## src/rtl/alu16_sequencer.sv

```systemverilog
// Two-pass 16-bit ADD16/ADDSP/INC16/DEC16 on the shared 8-bit ALU; accept at edge k, done pulse k+3..k+4.
// No backpressure: start is taken only in IDLE and dropped otherwise; the ALU is owned only during LO and HI.
module alu16_sequencer #(
   parameter int                  ALU_OP_W = 5,
   parameter logic [ALU_OP_W-1:0] OP_NOP   = ALU_OP_W'(0),
   parameter logic [ALU_OP_W-1:0] OP_ADD   = ALU_OP_W'(1),
   parameter logic [ALU_OP_W-1:0] OP_ADC   = ALU_OP_W'(2),
   parameter logic [ALU_OP_W-1:0] OP_SUB   = ALU_OP_W'(3),
   parameter logic [ALU_OP_W-1:0] OP_SBC   = ALU_OP_W'(4),
   parameter int                  FLAG_Z   = 3,
   parameter int                  FLAG_N   = 2,
   parameter int                  FLAG_H   = 1,
   parameter int                  FLAG_C   = 0
) (
   input  logic                clk,
   input  logic                rst_n,
   input  logic                start,
   input  logic [1:0]          op,
   input  logic [15:0]         opa,
   input  logic [15:0]         opb,
   input  logic [3:0]          flags_in,
   output logic                busy,
   output logic                done,
   output logic [15:0]         result,
   output logic [3:0]          flags_out,
   output logic                alu_own,
   output logic [7:0]          alu_a,
   output logic [7:0]          alu_b,
   output logic [ALU_OP_W-1:0] alu_op,
   output logic [3:0]          alu_flags_in,
   input  logic [7:0]          alu_res,
   input  logic [3:0]          alu_flags_out
);

   localparam logic [1:0] OP16_ADD = 2'd0;
   localparam logic [1:0] OP16_ASP = 2'd1;
   localparam logic [1:0] OP16_INC = 2'd2;
   localparam logic [1:0] OP16_DEC = 2'd3;

   typedef enum logic [1:0] {S_IDLE, S_LO, S_HI, S_DONE} state_t;

   state_t                state_q;
   logic [1:0]            op_q;
   logic [15:0]           opa_q;
   logic [15:0]           opb_q;
   logic [3:0]            fin_q;
   logic [7:0]            res_lo_q;
   logic                  c_lo_q;
   logic                  h_lo_q;
   logic                  busy_q;
   logic                  done_q;
   logic [15:0]           result_q;
   logic [3:0]            flags_q;
   logic [7:0]            alu_a_q;
   logic [7:0]            alu_b_q;
   logic [ALU_OP_W-1:0]   alu_op_q;
   logic [3:0]            alu_fin_q;

   logic [4:0]            nib_lo_sum;
   logic [4:0]            nib_hi_sum;
   logic                  h_lo_d;
   logic                  h_hi_d;
   logic [7:0]            lo_b_d;
   logic [ALU_OP_W-1:0]   lo_op_d;
   logic [7:0]            hi_b_d;
   logic [ALU_OP_W-1:0]   hi_op_d;
   logic [3:0]            hi_cin_d;
   logic [3:0]            flags_d;

   // Half carries are formed here because the ALU H bit reflects only one byte.
   assign nib_lo_sum = {1'b0, opa_q[3:0]} + {1'b0, opb_q[3:0]};
   assign nib_hi_sum = {1'b0, opa_q[11:8]} + {1'b0, opb_q[11:8]} + {4'b0000, c_lo_q};
   assign h_lo_d     = nib_lo_sum[4];
   assign h_hi_d     = nib_hi_sum[4];

   always_comb begin
      lo_b_d  = opb[7:0];
      lo_op_d = OP_ADD;
      if (op == OP16_INC || op == OP16_DEC) begin
         lo_b_d = 8'h01;
      end
      if (op == OP16_DEC) begin
         lo_op_d = OP_SUB;
      end
   end

   always_comb begin
      hi_b_d   = 8'h00;
      hi_op_d  = OP_ADC;
      hi_cin_d = 4'b0000;
      hi_cin_d[FLAG_C] = alu_flags_out[FLAG_C];
      case (op_q)
         OP16_ADD: hi_b_d = opb_q[15:8];
         OP16_ASP: hi_b_d = {8{opb_q[7]}};
         OP16_DEC: hi_op_d = OP_SBC;
         default:  hi_b_d = 8'h00;
      endcase
   end

   always_comb begin
      flags_d = fin_q;
      case (op_q)
         OP16_ADD: begin
            flags_d[FLAG_N] = 1'b0;
            flags_d[FLAG_H] = h_hi_d;
            flags_d[FLAG_C] = alu_flags_out[FLAG_C];
         end
         OP16_ASP: begin
            flags_d         = 4'b0000;
            flags_d[FLAG_H] = h_lo_q;
            flags_d[FLAG_C] = c_lo_q;
         end
         default: flags_d = fin_q;
      endcase
   end

   // done is registered off the DONE state, so it lands one cycle after DONE while the FSM is back in IDLE.
   always_ff @(posedge clk or negedge rst_n) begin
      if (!rst_n) begin
         state_q   <= S_IDLE;
         op_q      <= 2'd0;
         opa_q     <= 16'h0000;
         opb_q     <= 16'h0000;
         fin_q     <= 4'b0000;
         res_lo_q  <= 8'h00;
         c_lo_q    <= 1'b0;
         h_lo_q    <= 1'b0;
         busy_q    <= 1'b0;
         done_q    <= 1'b0;
         result_q  <= 16'h0000;
         flags_q   <= 4'b0000;
         alu_a_q   <= 8'h00;
         alu_b_q   <= 8'h00;
         alu_op_q  <= OP_NOP;
         alu_fin_q <= 4'b0000;
      end else begin
         done_q <= 1'b0;
         case (state_q)
            S_IDLE: begin
               if (start) begin
                  state_q   <= S_LO;
                  op_q      <= op;
                  opa_q     <= opa;
                  opb_q     <= opb;
                  fin_q     <= flags_in;
                  busy_q    <= 1'b1;
                  alu_a_q   <= opa[7:0];
                  alu_b_q   <= lo_b_d;
                  alu_op_q  <= lo_op_d;
                  alu_fin_q <= 4'b0000;
               end
            end
            S_LO: begin
               state_q   <= S_HI;
               res_lo_q  <= alu_res;
               c_lo_q    <= alu_flags_out[FLAG_C];
               h_lo_q    <= h_lo_d;
               alu_a_q   <= opa_q[15:8];
               alu_b_q   <= hi_b_d;
               alu_op_q  <= hi_op_d;
               alu_fin_q <= hi_cin_d;
            end
            S_HI: begin
               state_q   <= S_DONE;
               busy_q    <= 1'b0;
               result_q  <= {alu_res, res_lo_q};
               flags_q   <= flags_d;
               alu_a_q   <= 8'h00;
               alu_b_q   <= 8'h00;
               alu_op_q  <= OP_NOP;
               alu_fin_q <= 4'b0000;
            end
            default: begin
               state_q <= S_IDLE;
               done_q  <= 1'b1;
            end
         endcase
      end
   end

   assign busy         = busy_q;
   assign alu_own      = busy_q;
   assign done         = done_q;
   assign result       = result_q;
   assign flags_out    = flags_q;
   assign alu_a        = alu_a_q;
   assign alu_b        = alu_b_q;
   assign alu_op       = alu_op_q;
   assign alu_flags_in = alu_fin_q;

endmodule

```

## config.mk

```make
export PLATFORM = asap7
export DESIGN_NAME = alu16_sequencer
export DESIGN_NICKNAME = d
export VERILOG_FILES = /design/src/rtl/alu16_sequencer.sv
export SDC_FILE = /design/constraint.sdc
export NUM_CORES = 1
export LEC_CHECK = 0
export BUFFER_PORTS_ARGS = -buffer_cell BUFx2_ASAP7_75t_R
export CAP_MARGIN = 20
export CORE_ASPECT_RATIO = 1.1
export CORE_MARGIN = 1.2
export CORE_UTILIZATION = 40
export CORNER = WC
export DETAILED_ROUTE_END_ITERATION = 8
export GPL_TIMING_DRIVEN = 0
export SYNTH_ARGS = -nofsm -noshare
export SYNTH_HDL_FRONTEND = slang
export SYNTH_SLANG_ARGS = --single-unit
```

## constraint.sdc

```tcl
# times in ps, capacitances in fF
create_clock -name clk -period 520 [get_ports clk]
set_input_delay 52 -clock clk [delete_from_list [all_inputs] [get_ports clk]]
set_output_delay 52 -clock clk [all_outputs]
set_load 2 [all_outputs]
```

After elaboration in Yosys (flattened, before gate mapping)

Index checks and enable logic that the tools add are counted.

Equality and inequality tests: 7
$add $sub $neg: 3
Reductions and logical operators: 9
Muxes and demuxes: 19

Operators with widths:

| operator                                                               | count |
|---|---|
| 8-bit one-hot mux with 3 select lines                                  | 2 |
| 8-bit two-way mux                                                      | 3 |
| 8-bit one-hot mux with 2 select lines                                  | 1 |
| 5-bit one-hot mux with 3 select lines                                  | 1 |
| 4-bit one-hot mux with 3 select lines                                  | 1 |
| 4-bit by 4-bit adder with 5-bit output                                 | 2 |
| 2-bit equality test (second input constant)                            | 4 |
| 2-bit one-hot mux with 3 select lines                                  | 1 |
| 3-bit one-hot mux with 2 select lines                                  | 1 |
| 2-bit AND reduction                                                    | 3 |
| 5-bit by 1-bit adder with 5-bit output                                 | 1 |
| 5-bit two-way mux                                                      | 1 |
| 2-bit by 1-bit equality test with 1-bit output (second input constant) | 2 |
| 2-bit logical NOT                                                      | 2 |
| 2-bit two-way mux                                                      | 2 |
| 4-bit two-way mux                                                      | 1 |
| 1-bit two-way mux                                                      | 3 |
| 3-bit two-way mux                                                      | 1 |
| 3-bit nonzero test                                                     | 1 |
| 3-bit OR reduction                                                     | 1 |
| 2-bit inequality test (second input constant)                          | 1 |
| 1-bit one-hot mux with 2 select lines                                  | 1 |
| 2-bit nonzero test                                                     | 1 |
| 1-bit logical OR                                                       | 1 |

Output and inout port bits: 48
Logic and storage cells: 54
Input port bits: 53
Register bits: 97

Depth between registers and ports, before layout

Gate-level depths: netlist of the first run.

Word-level depth: 5
Gate-level depth with buffers: 8

Worst setup path after synthesis of the first run

No wires, ideal clock.

Path kind: reg2reg
Start: reg state_q[1]
End: reg flags_q[1], in the netlist flags_out[1]
Data arrival time: 320.8 ps
Data required time: 485.9 ps
Clock period less this slack: 354.8 ps
Setup slack: 165.2 ps
Cell stages (with the launch flop): 6
Setup time: 34.1 ps
Path through: DFFASRHQNx1 -> INVx1 -> BUFx3 -> AO21x1 -> AND5x1 -> OR3x1

Word-level cells in the longest chain between the ends: 1

RTL lines:

| element                | line | RTL |
|---|---|---|
| from (decl)            | 42   | `state_t state_q;` |
| from (signal assigned) | 120  | `state_q <= S_IDLE;` |
| from (signal assigned) | 141  | `state_q <= S_LO;` |
| from (signal assigned) | 154  | `state_q <= S_HI;` |
| 2-bit equality test    | 138  | `case (state_q)` |
| to (signal assigned)   | 167  | `flags_q <= flags_d;` |
| to (decl)              | 53   | `logic [3:0] flags_q;` |

No other way between the ends.
A chain may end at the register's enable or synchronous reset.

Worst setup path after layout of the first run

Start: reg state_q[1]
End: reg result_q[1], in the netlist result[1]

Word-level cells in the longest chain between the ends: 1

RTL lines:

| element              | line | RTL |
|---|---|---|
| 2-bit equality test  | 138  |  |
| to (signal assigned) | 166  | `result_q <= {alu_res, res_lo_q};` |
| to (decl)            | 52   | `logic [15:0] result_q;` |

No other way between the ends.

==> metrics, run 1 <==
Post-Syn Area=60.00 sq um; largest net degree at the start of global routing=39; area of the core=about 150 sq um; global-route wire length before repair=2146 um; Max Cap Violations=0; Sum Neg Setup Slack=0 ps; n_diodes=0; post_cts resized=0; area share of the largest cell type after synthesis=53.71%; Worst Hold Class=in -> reg; hpwl dp=1025 um; fmax=between 2000 and 3000 MHz; Hold Vio Cnt, Final=0; Area Overhead vs Synth=31.30%; starting density of the core=between 40% and 50%; Yosys warnings=1; vias in the first global route=between 4000 and 5000; Top-Level Pins=101; nets=between 600 and 700; total gr overflow=0; slew margin rel.=66.38%; fin util=53.47%; Sequential Power Share=roughly 38%; clock tree buffer depth=2; gpl congestion=between 0.5 and 0.6; area taken by flip-flops and latches=32.22 sq um; final setup vio count=0; RSZ-0062 raised after global routing=no; Most used DFF post-synth=DFFASRHQNx1; post-route ant nets=0; vias=4442; root buf cell=BUFx4; Synth Area per Inst=0.1500 sq um; Die Ht=between 15 and 20 um; minimum clock period=396.9 ps; multi-input logic area=roughly 22 sq um; hold_sp=opa[14]; Async S/R FF share, synth=100.0%; number of synthesized register bits=85; worst vdd ir=0.002258 V; WL final=1388 um; Clock Sinks=85; sequential area share after synthesis=53.71%; Req. time, crit path=587 ps; Net Sw Power=317.3 uW; CTS buffer count=9; DRC errors left=0; Int Pwr=507.1 uW; Tcrit/Tclk final=76.33%; Via density=approximately 6; WL/cell=around 1.9 um; clk slew on worst S/H paths=around 40 ps; Leakage=0.7190 uW; switching share of power=38.46%; arrival time worst endpoint=464 ps; clock power share=approximately a tenth; top cells by area, synth=DFFASRHQNx1, AO21x1, NOR2x1, OA21x2, NAND2x1; worst-path fanout max=10; port bufs=91; share of cells above drive strength 1=37.33%; clk_skew=6.519 ps; # fillers=833; row cnt=47; outcome=finished clean; crit path kind=reg -> reg; Syn Inst Count=400; count leader, synth=DFFASRHQNx1; die footprint=214.6 sq um; Die W=between 10 and 15 um; Logic pwr share=slightly above 50%; router iterations before antenna repair=3; Clock Latency Late Sink=96 ps; Starting DRT DRC Count=143; Slew @ Worst Pin=~110 ps; CP endpoint kind=flop; crit path launch=state_q[1]; Critical Path Start Type=flop; most frequent cells after synthesis=DFFASRHQNx1, AO21x1, INVx1, NOR2x1, NAND2x1; final slew viol count=0; biggest area consumer among synthesized cells=DFFASRHQNx1; Unique masters post-synth=32; CTS H-tree lvls=3; post-layout power=825.1 uW; Crit Reg-Reg Startpoint=state_q[1]; Power Dens Cells=10470 mW/mm^2; CTS tree=built; GRT Overall Usage=between 8 and 9%
==> stage by stage <==
stage,hold WS (ps),cell area (sq um),worst slack [ps],instances
global placement,83.17,73.22,131.7,673
CTS,2.731,78.27,123.1,730
detailed placement,67.96,73.89,129.9,675
global route,0.1453,78.78,108.7,737
floorplan,23.75,63.85,165.2,488
finish,6.106,78.78,123.1,737
==> registers in the layout (all words and copies together), names as in the netlist <==
register      flops
op_q              2
alu_flags_in      1
state_q           2
fin_q             4
res_lo_q          8
alu_a             8
alu_op            3
result           16
alu_b             8
opb_q            13
done              1
flags_out         4
c_lo_q            1
alu_own           1
h_lo_q            1
opa_q            12
==> critical path, stage by stage, from the launching register on <==
cell	delay (ps)
DFFASRHQNx1	138
INVx1	42
AND2x2	69
BUFx2	71
OA21x2	44
==> what timing repair did <==
action | CTS | global route
endpoints found under the hold margin | 56 | 7
hold buffers | 39 | 7
setup buffers | 0 | 0
==> kinds of logic after synthesis <==
logic type / after synthesis / synth area share [%]
AOI/OAI and AO/OA: 126 / 21.02
and+or+nand+nor: 98 / 14.75
buffers and inverters: 85 / 9.405
DFF: 85 / 53.71
xor gates and xnor gates: 2 / 0.5346
adders and majority gates: 2 / 0.4374
other: 2 / 0.1458
==> final timing paths <==
check	end	slack [ps]	depth (start not counted)
hold reg to reg	alu_own	82	1
setup / recovery	result[1]	123	4
setup reg to reg	result[1]	123	4
hold / removal	opa_q[14]	6	3
max in group asynchronous	h_lo_q	462	3
min in group asynchronous	alu_op[1]	6	3
==> cells in the final DEF, fill, tap and decap left out, types with 7 or more instances in the layout <==
cell,count
BUFx2,154
DFFASRHQNx1,85
TIEHIx1,85
AO21x1,69
INVx1,49
NOR2x1,38
NAND2x1,26
OA21x2,23
AND3x1,12
AO32x1,10
BUFx4,10
OA211x2,9
OAI22x1,7
==> layer usage <==
layer | up-vias | track usage [%] | wire length (um)
M1 | 1695 | - | -
M2 | 2454 | 17.89 | 522
M3 | 234 | 16.42 | 697
M4 | 59 | 2.365 | 114
M5 | 0 | 2.853 | 54
M6 | 0 | 0 | 0
M7 | - | 0 | 0
==> power by group through the flow <==
stage / combinational (uW) / clock (uW) / sequential (uW)
after floorplan: 336 / 0 / 309
after global placement: 419 / 0 / 317
after detailed placement: 424 / 0 / 317
after CTS: 430 / 87.8 / 312
after global routing: 450 / 92.6 / 318
final: 427 / 86.3 / 312
==> cell type report <==
cell class,instances,area share (%)
Tap cell,94,3.480
Inverter,51,2.906
Multi-Input combinational cell,228,27.98
Buffer,34,4.257
Timing Repair Buffer,139,13.53
Tie cell,90,4.997
Clock inverter,7,0.7773
Sequential cell,85,40.90
Clock buffer,9,1.166
(Power assumes the default switching activity.)
==> run 2, diff against run 1 <==
--- a/config.mk
+++ b/config.mk
@@ -5,6 +5,7 @@
 export SDC_FILE = /design/constraint.sdc
 export NUM_CORES = 1
 export LEC_CHECK = 0
+export ABC_AREA = 1
 export BUFFER_PORTS_ARGS = -buffer_cell BUFx2_ASAP7_75t_R
 export CAP_MARGIN = 20
 export CORE_ASPECT_RATIO = 1.1
==> constraint.sdc (replaced) <==
# times in ps, capacitances in fF
create_clock -name clk -period 410 [get_ports clk]
set_input_delay 41 -clock clk [delete_from_list [all_inputs] [get_ports clk]]
set_output_delay 41 -clock clk [all_outputs]
set_load 2 [all_outputs]
==> run 2 against run 1 <==
  * Worst setup slack worse by 110 ps
  * Via count down 0.54%
  * Non-clock buffer count is 37 higher
  * Largest power group unchanged
==> metrics, run 2 <==
outcome=finished clean (unchanged); Via density=5.628 (was 6.027); Die W=14.01 um (was 14.08 um); slowest library cell on the worst path=DFFASRHQNx1 (unchanged); clock power share=10.9% (was 10.5%); biggest area consumer among synthesized cells=DFFASRHQNx1 (unchanged); global-route wire length before repair=2033 um (was 2146 um); most common cell after layout, fill and taps aside=BUFx2 (unchanged); CTS H-tree lvls=3 (unchanged); post-CTS setup buffer count=0 (unchanged); final slew viol count=0 (unchanged); starting density of the core=41.30% (was 40.72%); Sequential Power Share=38.1% (was 37.8%); Power Dens Cells=12620 mW/mm^2 (was 10470 mW/mm^2); Die Ht=15.17 um (was 15.25 um); nets=744 (was 691); Critical Path Start Type=flop (unchanged); GRT Overall Usage=7.635% (was 8.081%); gpl congestion=0.5449 (was 0.5513); slew margin rel.=57.12% (was 66.38%); share of cells above drive strength 1=36.94% (was 37.33%); Logic pwr share=51.0% (was 51.7%); die footprint=212.5 sq um (was 214.6 sq um); sequential area share after synthesis=54.35% (was 53.71%); max reg flops=16 (unchanged); vias in the first global route=4268 (was 4180); area share of the largest cell type after synthesis=54.35% (was 53.71%); Slew @ Worst Pin=137.2 ps (was 107.6 ps); number of synthesized register bits=85 (unchanged); post_cts resized=0 (unchanged); Worst Hold Class=in -> reg (unchanged); largest net degree at the start of global routing=39 (unchanged); CTS tree=built (unchanged); Max Cap Violations=0 (unchanged); most frequent cells in the layout=BUFx2, DFFASRHQNx1, TIEHIx1, AO21x1, INVx1 (unchanged); router iterations before antenna repair=3 (unchanged); clk slew on worst S/H paths=36 ps (was 41 ps); final setup vio count=0 (unchanged); RSZ-0062 raised after global routing=no (unchanged); worst vdd ir=0.003007 V (was 0.002258 V); row cnt=46 (was 47); arrival time worst endpoint=456 ps (was 464 ps); Int Pwr=626.3 uW (was 507.1 uW); CTS buffer count=9 (unchanged); CP max stage delay=135 ps (was 138 ps); minimum clock period=394.4 ps (was 396.9 ps); CP endpoint kind=flop (unchanged); DRC errors left=0 (unchanged); WL/cell=1.642 um (was 1.883 um); Sum Neg Setup Slack=0 ps (unchanged); Unique masters post-synth=29 (was 32); hpwl dp=967.2 um (was 1025 um); clk_skew=5.540 ps (was 6.519 ps); top cells by area, synth=DFFASRHQNx1, AO21x1, NOR2x1, INVx1, AOI21x1 (was DFFASRHQNx1, AO21x1, NOR2x1, OA21x2, NAND2x1); crit path kind=reg -> reg (unchanged); CTS Hold Bufs=75 (was 39); WL final=1289 um (was 1388 um); Tcrit/Tclk final=96.19% (was 76.33%); area of the core=143.5 sq um (was 147.3 sq um); root buf cell=BUFx4 (unchanged); Yosys warnings=1 (unchanged); Syn Inst Count=406 (was 400); Area Overhead vs Synth=37.38% (was 31.30%); Top-Level Pins=101 (unchanged); Synth Area per Inst=0.1460 sq um (was 0.1500 sq um); Clock Sinks=85 (unchanged); Net Sw Power=401.0 uW (was 317.3 uW); worst-path fanout max=10 (unchanged); fin util=56.75% (was 53.47%); total gr overflow=0 (unchanged); switching share of power=39.01% (was 38.46%); Post-Syn Area=59.28 sq um (was 60.00 sq um); Most used DFF post-synth=DFFASRHQNx1 (unchanged); count leader, synth=DFFASRHQNx1 (unchanged); Hold Slack=7.315 ps (was 6.106 ps); Async S/R FF share, synth=100.0% (unchanged); clock tree buffer depth=2 (unchanged); Starting DRT DRC Count=73 (was 143); vias=4418 (was 4442); Clock Latency Late Sink=92 ps (was 96 ps); cell chain of the critical path=INVx2, NOR2x1, NOR2x2, INVx4, NOR2x2, AOI21x1, AOI22x1 (was INVx1, AND2x2, BUFx2, OA21x2); port bufs=92 (was 91); Leakage=0.7448 uW (was 0.7190 uW); Hold Vio Cnt, Final=0 (unchanged); post-route ant nets=0 (unchanged); most frequent cells after synthesis=DFFASRHQNx1, AO21x1, INVx1, NOR2x1, NAND2x1 (unchanged); fmax=2536 MHz (was 2519 MHz); Req. time, crit path=472 ps (was 587 ps); n_diodes=0 (unchanged); CP dominant cell by count=NOR2x2
==> run 2: cell type report <==
class / count / area (sq um)
buffer: 24 / 2.143
clock buffer: 12 / 1.473
clock inverter: 1 / 0.07290
fill: 809 / 62.08
inverter: 70 / 3.149
multi-input combinational: 225 / 21.68
sequential: 85 / 32.22
tap: 92 / 2.683
tie: 90 / 3.937
timing repair buffer: 186 / 14.08
==> run 2: critical path, delay by kind of cell (launching register included) <==
kind | cells | cell delay [ps]
flip-flops | 1 | 135
buffers and inverters | 2 | 52
AO/OA/AOI/OAI | 2 | 48
AND/OR/NAND/NOR | 3 | 127
==> run 2: final timing paths <==
check / cells after the start / startpoint / end / slack [ps]
max in group asynchronous: 5 / rst_n / opa_q[1] / 312
max reg2reg: 7 / state_q[0] / alu_b[2] / 16
min: 3 / opb[2] / opb_q[2] / 7
min reg2reg: 1 / alu_b[2] / alu_b[2] / 83
max: 7 / state_q[0] / alu_b[2] / 16
min in group asynchronous: 4 / rst_n / result[10] / 17
==> run 2: stage by stage <==
| stage | power, uW | worst slack, ps | std cells | cell area, sq um |
|---|---|---|---|---|
| finish | 1028 | 15.61 | 785 | 81.44 |
| global route | 1075 | 0.6340 | 785 | 81.44 |
| CTS | 1034 | 13.42 | 768 | 80.20 |
| detailed placement | 914.2 | 17.79 | 680 | 73.19 |
| global placement | 906.8 | 22.00 | 678 | 72.52 |
| floorplan | 796.2 | 52.96 | 494 | 63.13 |
==> run 2: cells by family after synthesis <==
logic type | share of synthesized area (%)
xor+xnor | 0.2705
compound gates | 20.09
flops | 54.35
fa+ha+maj | 0.4427
other cells | 0.1476
buf+inv | 8.928
simple gates | 15.76
==> run 2: per-layer routing <==
metal  GRT usage [%]  share of wire, %  wire length, um  vias up
M2             16.11                37              476     2392
M5             3.974               6.2               80        0
M6                 0                 0                0        0
M7                 0                 0                0        -
M1                 -                 -                -     1745
M3             15.52                50              640      212
M4             1.852               7.1               92       69
==> run 2: power groups by stage <==
stage               Sequential [uW]  Combinational (uW)  Clock (uW)
finish                          391                 525         112
global route                    398                 556         121
CTS                             392                 528         114
detailed placement              397                 517           0
global placement                397                 510           0
floorplan                       388                 408           0
